==> src/rtl/reset_seq_pkg.sv <==
// Shared types and constants for the board reset sequencer.
// States, reset-cause encodings and the down-counter width.
package reset_seq_pkg;

    localparam int CNT_W = 24;

    typedef enum logic [1:0] {
        S_PLLRST   = 2'd0,
        S_WAITLOCK = 2'd1,
        S_HOLD     = 2'd2,
        S_RUN      = 2'd3
    } state_t;

    typedef logic [1:0] cause_t;

    localparam cause_t CAUSE_POR  = 2'd0;
    localparam cause_t CAUSE_RTS  = 2'd1;
    localparam cause_t CAUSE_SW   = 2'd2;
    localparam cause_t CAUSE_LOCK = 2'd3;

    // Counter reload value for a phase lasting 'cycles' clocks (counts down to zero).
    function automatic logic [CNT_W-1:0] cnt_load(input int unsigned cycles);
        return CNT_W'(cycles - 32'd1);
    endfunction

endpackage

==> src/rtl/reset_seq_sync2.sv <==
// Two-flop synchroniser with a configurable asynchronous reset value.
module sync2 #(
    parameter logic RST_VAL = 1'b0
) (
    input  logic clk,
    input  logic rst,
    input  logic d,
    output logic q
);

    logic sync_p0;

    always_ff @(posedge clk or posedge rst) begin
        if (rst) begin
            sync_p0 <= RST_VAL;
            q       <= RST_VAL;
        end else begin
            sync_p0 <= d;
            q       <= sync_p0;
        end
    end

endmodule

==> src/rtl/reset_seq.sv <==
// Board reset sequencer: sequences PLL reset, waits for lock and stretches the core reset.
// Build option RESET_RTS_EDGE_EN: RTS triggers on the falling edge instead of the low level.
module reset_seq
    import reset_seq_pkg::*;
#(
    parameter int unsigned PLL_RES_CYCLES = 16,
    parameter int unsigned LOCK_TIMEOUT   = 10_000_000,
    parameter int unsigned HOLD_CYCLES    = 1_000_000
) (
    input  logic       clk_in,
    input  logic       res,
    input  logic       rts_n,
    input  logic       reboot,
    input  logic       pll_locked,
    output logic       pll_res,
    output logic       core_res,
    output logic [1:0] rst_cause
);

    logic             rts_s;
    logic             reboot_s;
    logic             lock_s;
    logic             reboot_s_p1;
    logic             rts_trig;
    logic             reboot_rise;
    state_t           state;
    logic [CNT_W-1:0] cnt;

    // ---- stage 0/1: synchronise asynchronous inputs ----
    sync2 #(.RST_VAL(1'b1)) u_sync_rts (
        .clk (clk_in),
        .rst (res),
        .d   (rts_n),
        .q   (rts_s)
    );

    sync2 #(.RST_VAL(1'b0)) u_sync_reboot (
        .clk (clk_in),
        .rst (res),
        .d   (reboot),
        .q   (reboot_s)
    );

    sync2 #(.RST_VAL(1'b0)) u_sync_lock (
        .clk (clk_in),
        .rst (res),
        .d   (pll_locked),
        .q   (lock_s)
    );

    // ---- stage 2: edge detection ----
    always_ff @(posedge clk_in or posedge res) begin
        if (res) begin
            reboot_s_p1 <= 1'b0;
        end else begin
            reboot_s_p1 <= reboot_s;
        end
    end

    assign reboot_rise = reboot_s & ~reboot_s_p1;

`ifdef RESET_RTS_EDGE_EN
    logic rts_s_p1;

    always_ff @(posedge clk_in or posedge res) begin
        if (res) begin
            rts_s_p1 <= 1'b1;
        end else begin
            rts_s_p1 <= rts_s;
        end
    end

    // A held-low RTS yields a single hold period, like the Prop Plug's series capacitor.
    assign rts_trig = rts_s_p1 & ~rts_s;
`else
    assign rts_trig = ~rts_s;
`endif

    // ---- stage 3: sequencer state and shared down-counter ----
    always_ff @(posedge clk_in or posedge res) begin
        if (res) begin
            state     <= S_PLLRST;
            cnt       <= cnt_load(PLL_RES_CYCLES);
            rst_cause <= CAUSE_POR;
        end else begin
            case (state)
                S_PLLRST: begin
                    if (cnt == '0) begin
                        state <= S_WAITLOCK;
                        cnt   <= cnt_load(LOCK_TIMEOUT);
                    end else begin
                        cnt <= cnt - CNT_W'(1);
                    end
                end
                S_WAITLOCK: begin
                    if (lock_s) begin
                        state <= S_HOLD;
                        cnt   <= cnt_load(HOLD_CYCLES);
                    end else if (cnt == '0) begin
                        state     <= S_PLLRST;
                        cnt       <= cnt_load(PLL_RES_CYCLES);
                        rst_cause <= CAUSE_LOCK;
                    end else begin
                        cnt <= cnt - CNT_W'(1);
                    end
                end
                S_HOLD: begin
                    if (!lock_s) begin
                        state     <= S_PLLRST;
                        cnt       <= cnt_load(PLL_RES_CYCLES);
                        rst_cause <= CAUSE_LOCK;
                    end else if (rts_trig) begin
                        cnt <= cnt_load(HOLD_CYCLES);
                    end else if (cnt == '0) begin
                        state <= S_RUN;
                    end else begin
                        cnt <= cnt - CNT_W'(1);
                    end
                end
                S_RUN: begin
                    // Reboot edges are only honoured here; one seen earlier is simply dropped.
                    if (!lock_s) begin
                        state     <= S_PLLRST;
                        cnt       <= cnt_load(PLL_RES_CYCLES);
                        rst_cause <= CAUSE_LOCK;
                    end else if (rts_trig) begin
                        state     <= S_HOLD;
                        cnt       <= cnt_load(HOLD_CYCLES);
                        rst_cause <= CAUSE_RTS;
                    end else if (reboot_rise) begin
                        state     <= S_HOLD;
                        cnt       <= cnt_load(HOLD_CYCLES);
                        rst_cause <= CAUSE_SW;
                    end
                end
                default: begin
                    state <= S_PLLRST;
                    cnt   <= cnt_load(PLL_RES_CYCLES);
                end
            endcase
        end
    end

    assign pll_res  = (state == S_PLLRST);
    assign core_res = (state != S_RUN);

endmodule
==> config.mk <==
export PLATFORM = ihp-sg13g2
export DESIGN_NAME = reset_seq
export DESIGN_NICKNAME = d
export VERILOG_FILES = /design/src/rtl/reset_seq_pkg.sv /design/src/rtl/reset_seq_sync2.sv /design/src/rtl/reset_seq.sv
export SDC_FILE = /design/constraint.sdc
export NUM_CORES = 1
export LEC_CHECK = 0
export BUFFER_PORTS_ARGS = -buffer_cell sg13g2_buf_2
export CAP_MARGIN = 0
export CORE_UTILIZATION = 38
export CTS_BUF_LIST = sg13g2_buf_4 sg13g2_buf_8 sg13g2_buf_16
export DETAILED_ROUTE_END_ITERATION = 10
export GPL_ROUTABILITY_DRIVEN = 0
export SLEW_MARGIN = 0
export SYNTH_ARGS = -nofsm -noshare
export SYNTH_HDL_FRONTEND = slang
export SYNTH_HIERARCHICAL = 1
export SYNTH_SLANG_ARGS = --single-unit
==> constraint.sdc <==
create_clock -name clk_in -period 1.5 [get_ports clk_in]
set_input_delay 0.075 -clock clk_in [delete_from_list [all_inputs] [get_ports clk_in]]
set_output_delay 0.075 -clock clk_in [all_outputs]
set_load 0.005 [all_outputs]
==> flow_summary.json, run 1 <==
{
  "yosysWarnings": 6,
  "die_y_um": 131,
  "synthFlopType": "dfrbpq_1",
  "netlist_area_mm2": 0.00351,
  "cap_violations": 0,
  "metal2Wirelength_mm": 3.24,
  "slowest_delay_ns": 0.28,
  "rsz0062_at_grt": "true",
  "syn_inst": 222,
  "place.port_buffers": 8,
  "yosysMostFrequentCell": "dfrbpq_1",
  "cts_num_sinks": 35,
  "io_pins": 9,
  "hp-class": "primary input to async pin",
  "skew_ns": 0.00587,
  "r2r-start": "cnt[8]",
  "core_mm2": 0.00903,
  "ant_nets": 0,
  "numCtsBuffers": 9,
  "max_freq_ghz": 0.674,
  "critical_path.reg2reg.endpoint": "cnt[21]",
  "final_cell_area_mm2": 0.00403,
  "drive_above_1_share_pct": 16.5,
  "leakagePower_nw": 328,
  "start_util_pct": 38.9,
  "dp_hpwl_mm": 4.67,
  "dr_wl_metal3_mm": 2.71,
  "status": "completed",
  "p_int_w": 0.00206,
  "p_clk_share_pct": 17.0,
  "crit_required_ns": 1.61,
  "seq_power_share_pct": 63.4,
  "nets": 275,
  "place_area_mm2": 0.00369,
  "tightest_slew_ns": 0.303,
  "finalHoldViolations": 0,
  "yosysTopAreaCell": "dfrbpq_1",
  "slowest_stage": "or4_2",
  "grt_pass1_vias": 1746,
  "clkTransAtPathRegs_ns": 0.04,
  "reg2reg_slack_ns": 0.02,
  "combPwrFrac_pct": 19.6,
  "cp_max_fo": 4,
  "row_count": 25,
  "synth_top_area_share_pct": 48.9,
  "p_sw_w": 0.000631,
  "viasPerCell": 6.40,
  "grt_pass1_wl_mm": 10.5,
  "wl_metal4_um": 300,
  "insertion_delay_ns": 0.23,
  "yosysSeqAreaShare_pct": 48.9,
  "crit_path_end_kind": "flop",
  "fin_crit_sh_pct": 99.0,
  "slew_headroom_pct": 87.9,
  "min_period_ns": 1.48,
  "r2r_cells": 8,
  "firstDrtPassIters": 4,
  "critPathLaunchType": "flop",
  "drv_fanout": 0,
  "path_class": "flop to flop",
  "drv_slew": 0,
  "synth_area_leaders": "dfrbpq_1 49%, nor2_1 5.4%, o21ai_1 4.7%",
  "cts_tree": "done",
  "tns_ns": 0,
  "path_buf_inv": 2,
  "cts_buffer_depth": 2,
  "synth.distinct_cells": 34,
  "vias": 1746,
  "route.detailed.drc": 0,
  "clock-root-buffer": "buf_4",
  "crit_chain": "or4_2 -> nor4_2 -> buf_1 -> nand4_1 -> buf_2 -> nor4_1 -> xnor2_1 -> nor2_1",
  "setup_viol_count_final": 0,
  "grt_usage_pct": 5.45,
  "syn_area_per_cell_um2": 15.8,
  "switching_share_pct": 23.4,
  "num_tap_cells": 0,
  "synth.ff_latch_count": 35,
  "die_area_mm2": 0.0172,
  "area_growth_syn_to_layout_pct": 14.9,
  "wl_per_cell_um": 22.9,
  "grt_max_degree": 9,
  "diodes": 0,
  "fp.dieW_um": 131,
  "antenna_found_initial": 0,
  "wirelength_mm": 6.26,
  "synth_common_cells": "35 x dfrbpq_1, 26 x nor2_1, 18 x inv_1, 18 x o21ai_1, 15 x a21oi_1",
  "syn_nets": 227,
  "overflow": 0,
  "peakVddDrop_mv": 5.48,
  "drt_iter0_drc": 83,
  "htree_levels": 3,
  "power_density_mw_per_mm2": 668,
  "crit_arrival_ns": 1.59,
  "critPathTopFamily": "simple AND/OR/NAND/NOR gates"
}
placed cells by master (no fill, tap or decap), types with 2 or more instances in the layout:
master,instances
nand3_1,3
and2_1,3
nand2b_1,2
buf_2,12
dfrbpq_1,33
and3_1,3
nor2_1,26
xnor2_1,10
inv_2,5
nor4_1,6
nor3_1,13
buf_1,27
dlygate4sd3_1,3
a21oi_1,13
dfrbpq_2,2
nand2_1,12
inv_1,23
nand3b_1,5
nor4_2,5
or4_1,3
a21oi_2,3
a221oi_1,2
a22oi_1,9
nand4_1,4
or2_1,6
o21ai_1,18
buf_4,12
logic make-up after synthesis:
logic type	Yosys count	share of synthesized area, %
compound gates	46	12.9
xor+xnor	10	4.14
buf+inv	32	6.83
flops	35	48.9
mux	1	0.517
simple gates	98	26.7
repair_timing:
action	CTS	global route
gates resized for setup	0	13
endpoints found under the setup margin	2	21
hold endpoints to repair	3	0
pin swaps	1	8
setup buffers	0	8
hold buffers	3	0
layout make-up:
type / instances / area (µm²)
fillers: 569 / 5000
flip-flops and latches: 35 / 1720
multi-input cells: 155 / 1600
repair buffers: 46 / 421
inverters: 23 / 134
clock buffers: 9 / 131
clock inverters: 5 / 27.2
sequential cells by signal, summed over array words and instances, names as in the netlist:
signal                 cells
u_sync_reboot/q            1
u_sync_rts/sync_p0         1
reboot_s_p1                1
u_sync_lock/sync_p0        1
state                      2
u_sync_rts/q               1
cnt                       24
u_sync_lock/q              1
rst_cause                  2
u_sync_reboot/sync_p0      1
through the flow:
stage | utilization, % | instances | power, W | hold WS [ns] | setup slack [ns]
final | 44.6 | 273 | 0.00269 | 0.0768 | 0.0156
after CTS | 43.2 | 265 | 0.00269 | 0.0600 | 0.00237
after detailed placement | 40.9 | 248 | 0.00222 | 0.166 | 0.0172
after floorplan | - | 222 | 0.00204 | 0.107 | 0.0802
after global placement | 40.9 | 248 | 0.00219 | 0.167 | 0.0638
after global routing | 44.6 | 273 | 0.00284 | 0.0494 | -0.0467
layer usage:
layer,part of all wire [%],track usage [%]
Metal2,52,14.4
Metal3,43,8.18
Metal4,4.8,0
Metal5,0,0
power by group through the flow:
stage / sequential, W / combinational (W) / clock (W)
after global routing: 0.00173 / 0.000592 / 0.000523
after CTS: 0.00170 / 0.000510 / 0.000478
after floorplan: 0.00170 / 0.000334 / 0
final: 0.00171 / 0.000527 / 0.000459
after detailed placement: 0.00172 / 0.000502 / 0
after global placement: 0.00171 / 0.000486 / 0
worst max path at each step:
stage                    to  cells past startpoint  slack (ns)     from
floorplan           cnt[19]                      7        0.08   cnt[0]
global placement    cnt[20]                      8        0.06  cnt[10]
detailed placement   cnt[4]                      7        0.02   cnt[6]
CTS                  cnt[4]                      7       0.002   cnt[6]
global route        cnt[22]                      8       -0.05   cnt[8]
finish              cnt[21]                      8        0.02   cnt[8]
Power figures use the tool's default switching activity.
==> run 2, diff against run 1 <==
--- a/config.mk
+++ b/config.mk
@@ -6,11 +6,11 @@
 export NUM_CORES = 1
 export LEC_CHECK = 0
 export BUFFER_PORTS_ARGS = -buffer_cell sg13g2_buf_2
-export CAP_MARGIN = 0
 export CORE_UTILIZATION = 38
 export CTS_BUF_LIST = sg13g2_buf_4 sg13g2_buf_8 sg13g2_buf_16
 export DETAILED_ROUTE_END_ITERATION = 10
 export GPL_ROUTABILITY_DRIVEN = 0
+export RECOVER_POWER = 100
 export SLEW_MARGIN = 0
 export SYNTH_ARGS = -nofsm -noshare
 export SYNTH_HDL_FRONTEND = slang
==> flow_summary.json, run 2 (synthesis results as in run 1) <==
{
  "path_class": "flop to flop",
  "setup_viol_count_final": 0,
  "multi_input_area_mm2": 0.00160,
  "cp_max_fo": 4,
  "drt_iter0_drc": 110,
  "drive_above_1_share_pct": 12.1,
  "power.total_w": 0.00269,
  "leakagePower_nw": 329,
  "clock-root-buffer": "buf_4",
  "power_density_mw_per_mm2": 672,
  "skew_ns": 0.00632,
  "grt_usage_pct": 5.45,
  "largest_register": "cnt",
  "clkTransAtPathRegs_ns": 0.04,
  "layout.cells.most_common_list": "35 x buf_1, 33 x dfrbpq_1, 27 x inv_1",
  "drv_slew": 0,
  "die_area_mm2": 0.0172,
  "area_growth_syn_to_layout_pct": 14.0,
  "min_period_ns": 1.47,
  "grt_pass1_wl_mm": 10.5,
  "firstDrtPassIters": 4,
  "route.detailed.drc": 0,
  "num_tap_cells": 0,
  "nFillCells": 574,
  "drv_fanout": 0,
  "grt_pass1_vias": 1746,
  "cts_tree": "done",
  "grt_max_degree": 9,
  "place_ws_ns": 0.0172,
  "crit_required_ns": 1.61,
  "slew_headroom_pct": 87.8,
  "core_mm2": 0.00903,
  "die_y_um": 131,
  "layout_commonest_cell": "buf_1",
  "cap_violations": 0,
  "overflow": 0,
  "layout.area.seq_mm2": 0.00172,
  "cts_num_sinks": 35,
  "htree_levels": 3,
  "crit_arrival_ns": 1.58,
  "largest_reg_flops": 24,
  "start_util_pct": 38.9,
  "setup_slack_ns": 0.0265,
  "nets": 275,
  "hp-class": "primary input to async pin",
  "fp.dieW_um": 131,
  "wirelength_mm": 6.23,
  "crit_path_end_kind": "flop",
  "wl_per_cell_um": 22.8,
  "antenna_found_initial": 0,
  "viasPerCell": 6.36,
  "rsz0062_at_grt": "true",
  "place.port_buffers": 8,
  "top_regs": "cnt: 24 flops, rst_cause: 2 flops, state: 2 flops",
  "io_pins": 9,
  "critPathLaunchType": "flop",
  "cts_buffer_depth": 2,
  "status": "completed",
  "ant_nets": 0,
  "fin_crit_sh_pct": 98.2,
  "diodes": 0,
  "max_freq_ghz": 0.679,
  "numCtsBuffers": 9,
  "insertion_delay_ns": 0.23,
  "dp_hpwl_mm": 4.67,
  "row_count": 25,
  "tightest_slew_ns": 0.306,
  "finalHoldViolations": 0,
  "peakVddDrop_mv": 5.48,
  "vias": 1737
}
run 2: cell types whose count changed in the layout (fill, tap and decap cells not counted):
cell / change
inv_1: +4
buf_1: +8
buf_2: -6
buf_4: -2
inv_2: -4
run 2: area by class of cell:
class                   count  area share (%)
clock buffers               9            3.27
clock inverters             5           0.681
inverters                  23            3.18
multi-input cells         155            40.0
flip-flops and latches     35            43.0
repair buffers             46            9.90
run 2: where the power goes:
group          switching (W)  internal [W]
Clock               0.000228      0.000230
Sequential          0.000121       0.00159
Combinational       0.000280      0.000243
run 2: worst paths after layout:
check                                       from         endpoint  slack [ns]  cells after the start
max                                       cnt[8]          cnt[21]        0.03                      8
min                                          res    u_sync_lock/q        0.10                      2
max reg2reg                               cnt[8]          cnt[21]        0.03                      8
min reg2reg                u_sync_reboot/sync_p0  u_sync_reboot/q        0.19                      0
max in group asynchronous                    res          cnt[17]        0.82                      4
min in group clk_in        u_sync_reboot/sync_p0  u_sync_reboot/q        0.19                      0
run 2: worst max-delay path, cell delays in order (launching register included):
cell and delay, ns:
dfrbpq_2 0.19, or4_2 0.27, nor4_2 0.21, buf_1 0.12, nand4_1 0.11, buf_2 0.13
nor4_1 0.15, xnor2_1 0.13, nor2_1 0.05
run 2: metal layers:
metal	vias up	wire, µm	track usage [%]
Metal2	793	3280	14.4
Metal3	39	2670	8.18
Metal4	5	244	0
Metal1	900	-	-
Metal5	-	37	0
run 2: what timing repair did:
action / in CTS / in global routing
endpoints found under the setup margin: 2 / 21
gates resized for setup: 0 / 13
pin swaps: 1 / 8
hold buffers: 3 / 0
hold endpoints to repair: 3 / 0
setup buffers: 0 / 8
run 2: metrics by stage:
step | cells | util, % | area (µm²) | TNS (ns) | hold WS (ns)
global placement | 248 | 40.9 | 3690 | 0 | 0.167
global route | 273 | 44.3 | 4000 | -0.230 | 0.0911
CTS | 265 | 43.2 | 3900 | 0 | 0.0600
finish | 273 | 44.3 | 4000 | 0 | 0.103
floorplan | 222 | - | 3510 | 0 | 0.107
detailed placement | 248 | 40.9 | 3690 | 0 | 0.166
